File: src/rtl/pc_gen_ras.sv
// pc_gen_ras: fetch PC generator with trap/mret/jump/branch selection, EPC and a circular return-address stack
module pc_gen_ras #(
    parameter int XLEN = 32,
    parameter logic [XLEN-1:0] RESET_VEC = 32'h0000_0000,
    parameter logic [XLEN-1:0] TRAP_VEC = 32'h0000_0100,
    parameter int RAS_DEPTH = 4,
    parameter int RAS_CW = 3
) (
    input logic clk,
    input logic reset,
    input logic pc_en,
    input logic trap,
    input logic mret,
    input logic jump,
    input logic [XLEN-1:0] jump_tgt,
    input logic is_call,
    input logic is_ret,
    input logic branch_taken,
    input logic [XLEN-1:0] branch_tgt,
    output logic [XLEN-1:0] pc,
    output logic [XLEN-1:0] pc_next,
    output logic [XLEN-1:0] epc,
    output logic misalign,
    output logic [RAS_CW-1:0] ras_count
);
    localparam int PW = $clog2(RAS_DEPTH);

    logic [XLEN-1:0] ras [RAS_DEPTH];
    logic [PW-1:0] top, top_next, wr_idx;
    logic [XLEN-1:0] seq_pc, tgt, epc_next;
    logic use_ras, redirect, bad_tgt, do_push, do_pop;
    logic [RAS_CW-1:0] cnt_pop, count_next;

    assign seq_pc = pc + XLEN'(4);
    assign use_ras = is_ret && ras_count != '0;
    assign redirect = !trap && !mret && (jump || branch_taken);
    assign tgt = jump ? (use_ras ? ras[top] : jump_tgt) : branch_tgt;
    assign bad_tgt = redirect && tgt[1:0] != 2'b00;
    assign do_pop = redirect && jump && use_ras && !bad_tgt;
    assign do_push = redirect && jump && is_call && !bad_tgt;

    always_comb begin
        pc_next = trap ? TRAP_VEC : mret ? epc : bad_tgt ? TRAP_VEC : redirect ? tgt : seq_pc;
        epc_next = trap ? pc : bad_tgt ? tgt : epc;
    end

    // A push after a pop lands in the slot just popped; at full it overwrites the oldest slot.
    assign cnt_pop = ras_count - RAS_CW'(do_pop);
    assign count_next = (do_push && cnt_pop != RAS_CW'(RAS_DEPTH)) ? cnt_pop + RAS_CW'(1) : cnt_pop;
    assign wr_idx = top - PW'(do_pop) + PW'(1);
    assign top_next = top - PW'(do_pop) + PW'(do_push);

    always_ff @(posedge clk or posedge reset) begin
        if (reset) begin
            pc <= RESET_VEC;
            epc <= '0;
            misalign <= 1'b0;
            ras_count <= '0;
            top <= '0;
            for (int i = 0; i < RAS_DEPTH; i++) ras[i] <= '0;
        end else begin
            misalign <= pc_en && bad_tgt;
            if (pc_en) begin
                pc <= pc_next;
                epc <= epc_next;
                ras_count <= count_next;
                top <= top_next;
                if (do_push) ras[wr_idx] <= seq_pc;
            end
        end
    end
endmodule

File: config.mk
export PLATFORM = ihp-sg13g2
export DESIGN_NAME = pc_gen_ras
export DESIGN_NICKNAME = d
export VERILOG_FILES = /design/src/rtl/pc_gen_ras.sv
export SDC_FILE = /design/constraint.sdc
export NUM_CORES = 1
export LEC_CHECK = 0
export BUFFER_PORTS_ARGS = -buffer_cell sg13g2_buf_2
export CORE_MARGIN = 20
export CORE_UTILIZATION = 30
export DETAILED_ROUTE_END_ITERATION = 12
export GPL_ROUTABILITY_DRIVEN = 0
export SYNTH_ARGS = -nofsm -noshare
export SYNTH_HDL_FRONTEND = slang
export SYNTH_SLANG_ARGS = --single-unit
File: constraint.sdc
create_clock -name clk -period 5 [get_ports clk]
set_input_delay 0 -clock clk [delete_from_list [all_inputs] [get_ports clk]]
set_output_delay 0 -clock clk [all_outputs]
set_load 0.005 [all_outputs]
* Yosys cells after proc, flatten, opt, wreduce, memory -nomap -nowiden
Cells that the tools add are included. Widths: inputs -> output; s select.
Word-level totals: flip-flop bits (word level) 198, bits of input ports 73, output and inout bits 100, word-level logic and storage cells 57
Operators by class: add/sub/neg operators 6, $lt $le $gt $ge 3, equality and inequality tests 1, mux-type cells 15, bitwise gates (word level) 2, reductions and logical operators 21
Operators by type and width (count):
- $mux 32 | 11
- $bwmux 128 | 1
- $bmux 32 s2 | 1
- $demux 32 s2 | 1
- $add 32x3->32 const B | 1
- $logic_and 1x1->1 | 12
- $ge 3x3->1 const B | 2
- $not 2->3 | 2
- $reduce_and 2->1 | 2
- $reduce_bool 2->1 | 2
- $add 3x1->3 const B | 1
- $logic_not 1->1 | 3
- $lt 3x1->1 const B | 1
- $mux 3 | 1
- $ne 3x3->1 const B | 1
- $reduce_bool 3->1 | 1
- $sub 3x1->3 | 1
- $add 2x1->2 | 1
- $add 2x1->2 const B | 1
- $sub 2x1->2 | 1
- $logic_or 1x1->1 | 1

* Depth between registers and ports, before layout
Gate-level depths: netlist of the first run.
depth after elaboration 18, depth in mapped cells 12, gate-level depth less buffers 6

* Worst setup path before layout of the first run
Ideal clock, no wire load.
kind register to register, start point reg ras_count[1], end point reg ras[96] (netlist bit), setup time 0.122 ns, data arrival time 1.404 ns, data required time 4.878 ns, slack 3.474 ns, cell stages (with the launch flop) 11, buffers on the path 5, clock period less this slack 1.526 ns, cells stage by stage dfrbpq_1 > buf_8 > or3_1 > buf_4 > and4_2 > or3_1 > buf_2 > nor4_1 > buf_4 > buf_8 > mux2_1
Between the ends: longest elaborated chain between the ends 16, elaborated cells on any way between the ends 20, classes of those cells add/sub: 2; order compare: 2; mux: 5; bitwise: 1; reduce/logical: 10
Ends and longest elaborated chain:
- start: declaration | line 24 | output logic [RAS_CW-1:0] ras_count
- start signal: assignment | line 66 | ras_count <= count_next;
- $reduce_bool 3->1 * | line 35 | assign use_ras = is_ret && ras_count != '0;
- $logic_and 1x1->1 * | line 35
- $mux 32 (2 in series) | line 37 | assign tgt = jump ? (use_ras ? ras[top] : jump_tgt) : branch_tgt;
- $reduce_bool 2->1 | line 38 | assign bad_tgt = redirect && tgt[1:0] != 2'b00;
- $logic_and 1x1->1 | line 38
- $logic_not 1->1 | line 39, 40
- $logic_and 1x1->1 | line 39 | assign do_pop = redirect && jump && use_ras && !bad_tgt;
- $sub 2x1->2 | line 50 | assign wr_idx = top - PW'(do_pop) + PW'(1);
- $add 2x1->2 | line 50
- $not 2->3 (not written as such) | line 68 | if (do_push) ras[wr_idx] <= seq_pc;
- $ge 3x3->1 (not written as such) or $lt 3x1->1 (tied branches) | line 68
- $logic_and 1x1->1 (not written as such) | line 68
- $mux 32 (not written as such) | line 68
- $demux 32 s2 | line 68
- $bwmux 128 | line 68
- end signal: indexed assignment | line 68
- end: declaration | line 28 | logic [XLEN-1:0] ras [RAS_DEPTH];
Mark *: on every way between the ends. The rest lies on a longest branch, timed or not. A chain may end at the register's enable or synchronous reset.

* Worst setup path in the final report of the first run
start point reg top[0], end point reg ras[127] (netlist bit)
Between the ends: longest elaborated chain between the ends 18, elaborated cells on any way between the ends 21, classes of those cells add/sub: 2; order compare: 2; mux: 8; bitwise: 2; reduce/logical: 7
Ends and longest elaborated chain:
- start: declaration | line 29 | logic [PW-1:0] top, top_next, wr_idx;
- start signal: assignment | line 67 | top <= top_next;
- $not 2->3 (not written as such) | line 37
- $bmux 32 s2 | line 37
- $mux 32 (not written as such) (2 in series) | line 37
- $mux 32 (2 in series) | line 37
- $reduce_bool 2->1 | line 38
- $logic_and 1x1->1 | line 38
- $logic_not 1->1 | line 39, 40
- $logic_and 1x1->1 | line 39
- $sub 2x1->2 | line 50
- $add 2x1->2 | line 50
- $not 2->3 (not written as such) | line 68
- $ge 3x3->1 (not written as such) or $lt 3x1->1 (tied branches) | line 68
- $logic_and 1x1->1 (not written as such) | line 68
- $mux 32 (not written as such) | line 68
- $demux 32 s2 | line 68
- $bwmux 128 | line 68
Parallel ways exist; a longest one is shown, timed or not. The select of a mux whose other input is x is not followed.

==> results.tsv, run 1 <==
stage	metric	value	unit
route	drt_iter0_markers	892	
place	dpl.hpwl	44800	um
cts	root_buffer	buf_8	
power_and_ir_drop	p_leak	2930	nW
worst_hold_path	hold_path_class	in2reg	
setup_path	start_kind	register	
logic_synthesis	ys_warn_count	1	
cts	worstSkewPairLatency	0.38	ns
route	drt_pre_antenna_iters	5	
cells_and_area	antenna_cells	0	
sta	hold_violations	0	
setup_path	crit_top_cell	buf_1	
sta	grt_setup_unrepaired	no	
setup_path	cp.required	5.25	ns
logic_synthesis	syn-num-nets	1336	
cts	cts_tree	built	
logic_synthesis	ys_seq_area_frac	0.464	
route	vias_per_cell	7.13	
logic_synthesis	synthFlopType	dfrbpq_1	
power_and_ir_drop	p_per_area	197	nW/um2
cts	postCtsSetupBuffers	0	
cts	clkTransAtPathRegs	0.03	ns
floorplanning	fp.dieW	304	um
sta	skew	0.0108	ns
sta	relSlewSlack	0.717	
grt	grt_start_max_net_pins	17	
sta	clock.fmax	364	MHz
sta	fin_crit_sh	0.550	
cts	clk_path_buf_depth	3	
grt	grtUsageTotal	0.0780	
logic_synthesis	synthCells	1263	
cells_and_area	finish.net_count	1596	
sta	tns	0	ns
sta	drv_fanout	1	
floorplanning	die-area	92500	um2
setup_path	max_stage_delay	0.61	ns
cells_and_area	final_cell_mix	198 x dfrbpq_1, 172 x buf_2, 171 x buf_1, 167 x o21ai_1, 126 x nand2_1	
logic_synthesis	netlist_area	20900	um2
grt	grt_pass1_wl	83100	um
cells_and_area	mostFrequentLayoutCell	dfrbpq_1	
setup_path	arrival	3.00	ns
sta	min_period	2.75	ns
sta	setup_ws	2.25	ns
sta	setup_viol	0	
floorplanning	tap-cell-count	0	
setup_path	critPathSlowestCell	nor4_1	
logic_synthesis	synth_cell_types	33	
floorplanning	rows	69	
logic_synthesis	synthTopCellsByArea	dfrbpq_1 46%, o21ai_1 7.2%, mux4_1 5.8%, nand2_1 4.4%, a21oi_1 3.3%	
cts	cts_num_sinks	198	
cells_and_area	drive_gt1_frac	0.149	
setup_path	cp_num_buf_inv	4	
grt	grt_pass1_vias	10747	
place	place_area	22300	um2
outcome	violations	fanout limit	
setup_path	crit_chain	buf_1, mux4_1, and4_2, or3_1, nor4_1, buf_1, buf_1, buf_1, nor2_1, a21oi_1	
route	via_count	10880	
setup_path	path_class	reg2reg	
floorplanning	die_h	304	um
route	drt_wl_total	56300	um
logic_synthesis	yosysTopAreaCellShare	0.464	
cells_and_area	syn2layout_area_growth	14.5	%
floorplanning	io-pin-count	173	
outcome	outcome	complete, but fails checks	
sta	worst_slew_pin_slew	0.710	ns
cells_and_area	stdcell_area	24000	um2
cts	htreeDepth	5	
logic_synthesis	syn_avg_cell_area	16.6	um2
logic_synthesis	yosysTopAreaCell	dfrbpq_1	
sta	maxSlewViolCount	0	
place	port-buffer-count	172	
setup_path	crit_family	simple AND/OR/NAND/NOR gates	
sta	whs	0.0453	ns
grt	grt_overflow	0	
setup_path	end_kind	register	
flow_run	max_cap_viol_count	0	
grt	antenna_found_initial	0	
cts	numCtsBuffers	49	
logic_synthesis	synth_seq_cells	198	
route	drtAntennaViolNets	0	
route	drc	0	
power_and_ir_drop	ir_drop	0.00230	V
floorplanning	start_util	0.304	
floorplanning	fp.coreArea	68700	um2
place	pre_cts_ws	2.30	ns
route	avgRoutedWirePerCell	36.9	um
setup_path	worstPathMaxFanout	8	
-- power by group --
group / switching (mW) / internal [mW]
Combinational: 0.377 / 0.407
Sequential: 0.109 / 2.38
Clock: 0.498 / 0.954
Total: 0.983 / 3.74
-- logic make-up (layout without fill, tap and decap cells) --
logic type                count (synthesis)  after routing  share of synthesized area
muxes                                    62             62                     0.0843
DFF                                     198            198                      0.464
AOI/OAI and AO/OA                       338            338                      0.160
buffers and inverters                   204            468                     0.0856
xor gates and xnor gates                 55             55                     0.0382
and+or+nand+nor                         406            406                      0.168
-- cells in the mapped netlist, drive strengths merged, types with 32 or more instances --
| cell type | instances |
|---|---|
| nand2 | 126 |
| xnor2 | 32 |
| mux4 | 32 |
| dfrbpq | 198 |
| o21ai | 167 |
| a21oi | 76 |
| buf | 144 |
| nand4 | 42 |
| nor2 | 75 |
| nand3 | 64 |
| a22oi | 62 |
| inv | 60 |
-- path summary, 6_finish.rpt --
check / cells after the start / end / slack, ns / startpoint
worst max-delay path: 10 / ras[127] / 2.25 / top[0]
worst min-delay path: 5 / epc[30] / 0.05 / branch_tgt[30]
worst max register to register: 10 / ras[127] / 2.25 / top[0]
worst min register to register: 2 / ras[9] / 0.28 / ras[9]
max in group asynchronous: 6 / epc[14] / 4.00 / reset
min in group asynchronous: 3 / ras[98] / 0.26 / reset
-- through the flow --
step | power, mW | utilization | std cells
after floorplan | 3.04 | - | 1263
after global placement | 3.27 | 0.324 | 1462
after detailed placement | 3.28 | 0.324 | 1462
after CTS | 4.72 | 0.349 | 1527
after global routing | 4.86 | 0.349 | 1527
final | 4.73 | 0.349 | 1527
-- registers in the layout (all words and copies together), names as in the netlist --
name / flops
ras: 128
epc: 32
pc: 32
ras_count: 3
top: 2
misalign: 1
-- worst register-to-register path, stage delays in order, from the launching register on --
cell and delay [ns]:
dfrbpq_1 0.24, buf_1 0.26, mux4_1 0.29, and4_2 0.13, or3_1 0.22, nor4_1 0.61, buf_1 0.31, buf_1 0.22
buf_1 0.20, nor2_1 0.08, a21oi_1 0.07
-- metal layers --
metal	part of all wire	GRT usage	routed length, um	vias up
Metal4	0.056	0.00386	3170	5
Metal2	0.50	0.194	28400	5264
Metal1	-	-	-	5175
Metal5	0.00064	0	36	-
Metal3	0.44	0.122	24700	436
-- area by class of cell --
class | instances | area [um2]
Inverter | 60 | 327
Clock inverter | 6 | 32.7
Sequential cell | 198 | 9700
Multi-Input combinational cell | 861 | 9430
Fill cell | 4389 | 44800
Timing Repair Buffer | 353 | 2960
Clock buffer | 49 | 1500
-- timing repair --
action                     in CTS  in global routing
hold buffers                   10                  0
setup endpoints to repair       0                  0
hold endpoints to repair       14                  0
resized for setup               0                  0
Power figures use the tool's default switching activity.
==> run 2: changes to the inputs <==
==> constraint.sdc (replaced) <==
create_clock -name clk -period 2.5 [get_ports clk]
set_input_delay 0 -clock clk [delete_from_list [all_inputs] [get_ports clk]]
set_output_delay 0 -clock clk [all_outputs]
set_load 0.005 [all_outputs]
==> run 2 against run 1 <==
- the flow still finishes with violations (fanout limit)
- flip-flop and latch count unchanged
- clock skew grew 0.0040 ns
- sequential share of layout area down 0.71 points
- clock power increased by 100%
- combinational power up 100%
- register-to-register slack got worse by 2.0 ns
- wire length is 3.0% higher
- setup slack got worse by 2.1 ns
- cell count up 2.2%
- clock-buffer cell count unchanged
- total power up 100%
- largest cell class unchanged
==> results.tsv, run 2 (same netlist as run 1, synthesis figures left out) <==
stage	metric	value	unit
setup_path	worstPathMaxFanout	8	
place	pre_cts_ws	0.306	ns
outcome	outcome	complete, but fails checks	
cells_and_area	antenna_cells	0	
sta	hold_violations	0	
cts	worstSkewPairLatency	0.38	ns
cells_and_area	largest_register_ffs	128	
sta	worst_slew_pin_slew	0.405	ns
sta	setup_ws	0.145	ns
sta	skew	0.0148	ns
cts	numCtsBuffers	49	
setup_path	max_stage_delay	0.28	ns
grt	grt_start_max_net_pins	17	
sta	grt_setup_unrepaired	no	
setup_path	path_class	reg2out	
cts	cts_num_sinks	198	
worst_hold_path	hold_path_class	in2reg	
cts	clk_path_buf_depth	3	
cells_and_area	finalNonFillerCells	1561	
cts	cts_tree	built	
cts	htreeDepth	5	
power_and_ir_drop	ir_drop	0.00728	V
sta	maxSlewViolCount	0	
route	avgRoutedWirePerCell	37.2	um
setup_path	end_kind	output pin	
sta	relSlewSlack	0.839	
grt	grt_pass1_wl	85300	um
cells_and_area	syn2layout_area_growth	16.6	%
floorplanning	fp.coreArea	68700	um2
cells_and_area	largest_register	ras	
grt	grt_overflow	0	
power_and_ir_drop	p_total	9.50	mW
flow_run	max_cap_viol_count	0	
cells_and_area	drive_gt1_frac	0.156	
route	drt_pre_antenna_iters	5	
cells_and_area	finish.net_count	1630	
route	via_count	11166	
floorplanning	tap-cell-count	0	
route	drt_iter0_markers	881	
place	dpl.hpwl	46500	um
route	vias_per_cell	7.15	
grt	grt_pass1_vias	11065	
power_and_ir_drop	p_leak	2900	nW
power_and_ir_drop	p_per_area	390	nW/um2
sta	tns	0	ns
setup_path	start_kind	register	
cells_and_area	fill_cells	4421	
place	place_area	22400	um2
floorplanning	rows	69	
sta	setup_viol	0	
floorplanning	fp.dieW	304	um
floorplanning	die_h	304	um
setup_path	crit_chain	or3_1, buf_1, nand4_1, and3_1, buf_2, buf_2, and2_1, nand2_1, a21oi_1, buf_2	
floorplanning	io-pin-count	173	
setup_path	crit_top_cell	buf_2	
sta	fin_crit_sh	0.942	
route	drtAntennaViolNets	0	
cts	root_buffer	buf_8	
setup_path	critPathSlowestCell	or3_1	
route	drt_wl_total	58000	um
sta	drv_fanout	1	
setup_path	arrival	2.36	ns
grt	antenna_found_initial	0	
sta	clock.fmax	425	MHz
setup_path	cp.required	2.50	ns
cells_and_area	reg.largest.list	ras x128, epc x32, pc x32	
sta	min_period	2.36	ns
cells_and_area	final_cell_mix	198 x dfrbpq_1, 182 x buf_2, 178 x buf_1, 167 x o21ai_1, 125 x nand2_1	
grt	grtUsageTotal	0.0802	
cts	clkTransAtPathRegs	0.03	ns
place	dp_cells	1480	
place	port-buffer-count	172	
floorplanning	start_util	0.304	
cells_and_area	finalCoreUtilization	0.355	
cells_and_area	mostFrequentLayoutCell	dfrbpq_1	
sta	whs	0.0431	ns
outcome	violations	fanout limit	
route	drc	0	
floorplanning	die-area	92500	um2
cells_and_area	stdcell_area	24400	um2
run 2: cell types whose count changed in the layout (fill, tap and decap cells not counted):
cell           delta
dlygate4sd3_1    +14
buf_2            +10
buf_1             +7
buf_4             +3
inv_1             -1
inv_2             +1
nand2_1           -1
nand2_2           +1
nor3_1            -1
nor3_2            +1
run 2: what timing repair did:
item	CTS	global route
endpoints found under the setup margin	8	15
pin swaps	0	2
setup buffers	0	2
hold buffers	24	0
hold endpoints to repair	26	0
gates resized for setup	1	5
gates cloned	0	0
run 2: path summary, 6_finish.rpt:
check,from,to,slack [ns],cells past startpoint
min in group asynchronous,reset,ras[75],0.33,3
worst max-delay path,ras_count[1],pc_next[17],0.14,10
worst max register to register,ras_count[1],ras[86],0.28,9
worst min register to register,ras[11],ras[11],0.29,2
worst min-delay path,branch_tgt[20],epc[20],0.04,5
max in group asynchronous,reset,pc[25],1.34,6
run 2: worst max-delay path, delay by kind of cell (launching register included):
kind | cells | cell delay [ns]
AOI/OAI and AO/OA | 1 | 0.16
buffers and inverters | 4 | 0.62
DFF | 1 | 0.24
and+or+nand+nor | 5 | 0.95
run 2: cell type report:
| type | instances | area (um2) | area share |
|---|---|---|---|
| sequential | 198 | 9700 | 0.398 |
| multi-input combinational | 861 | 9440 | 0.387 |
| clock buffer | 49 | 1500 | 0.0617 |
| clock inverter | 6 | 32.7 | 0.00134 |
| inverter | 60 | 328 | 0.0135 |
| timing repair buffer | 387 | 3380 | 0.139 |
run 2: power breakdown:
group / total (mW) / switching, mW / internal (mW)
Clock: 2.94 / 1.03 / 1.91
Sequential: 4.97 / 0.215 / 4.76
Combinational: 1.59 / 0.759 / 0.834
Total: 9.50 / 2.00 / 7.50
run 2: layer usage:
metal | vias up | routed length [um] | track usage
Metal1 | 5239 | - | -
Metal2 | 5364 | 28600 | 0.198
Metal3 | 544 | 25100 | 0.124
Metal4 | 19 | 4280 | 0.00693
Metal5 | - | 101 | 0
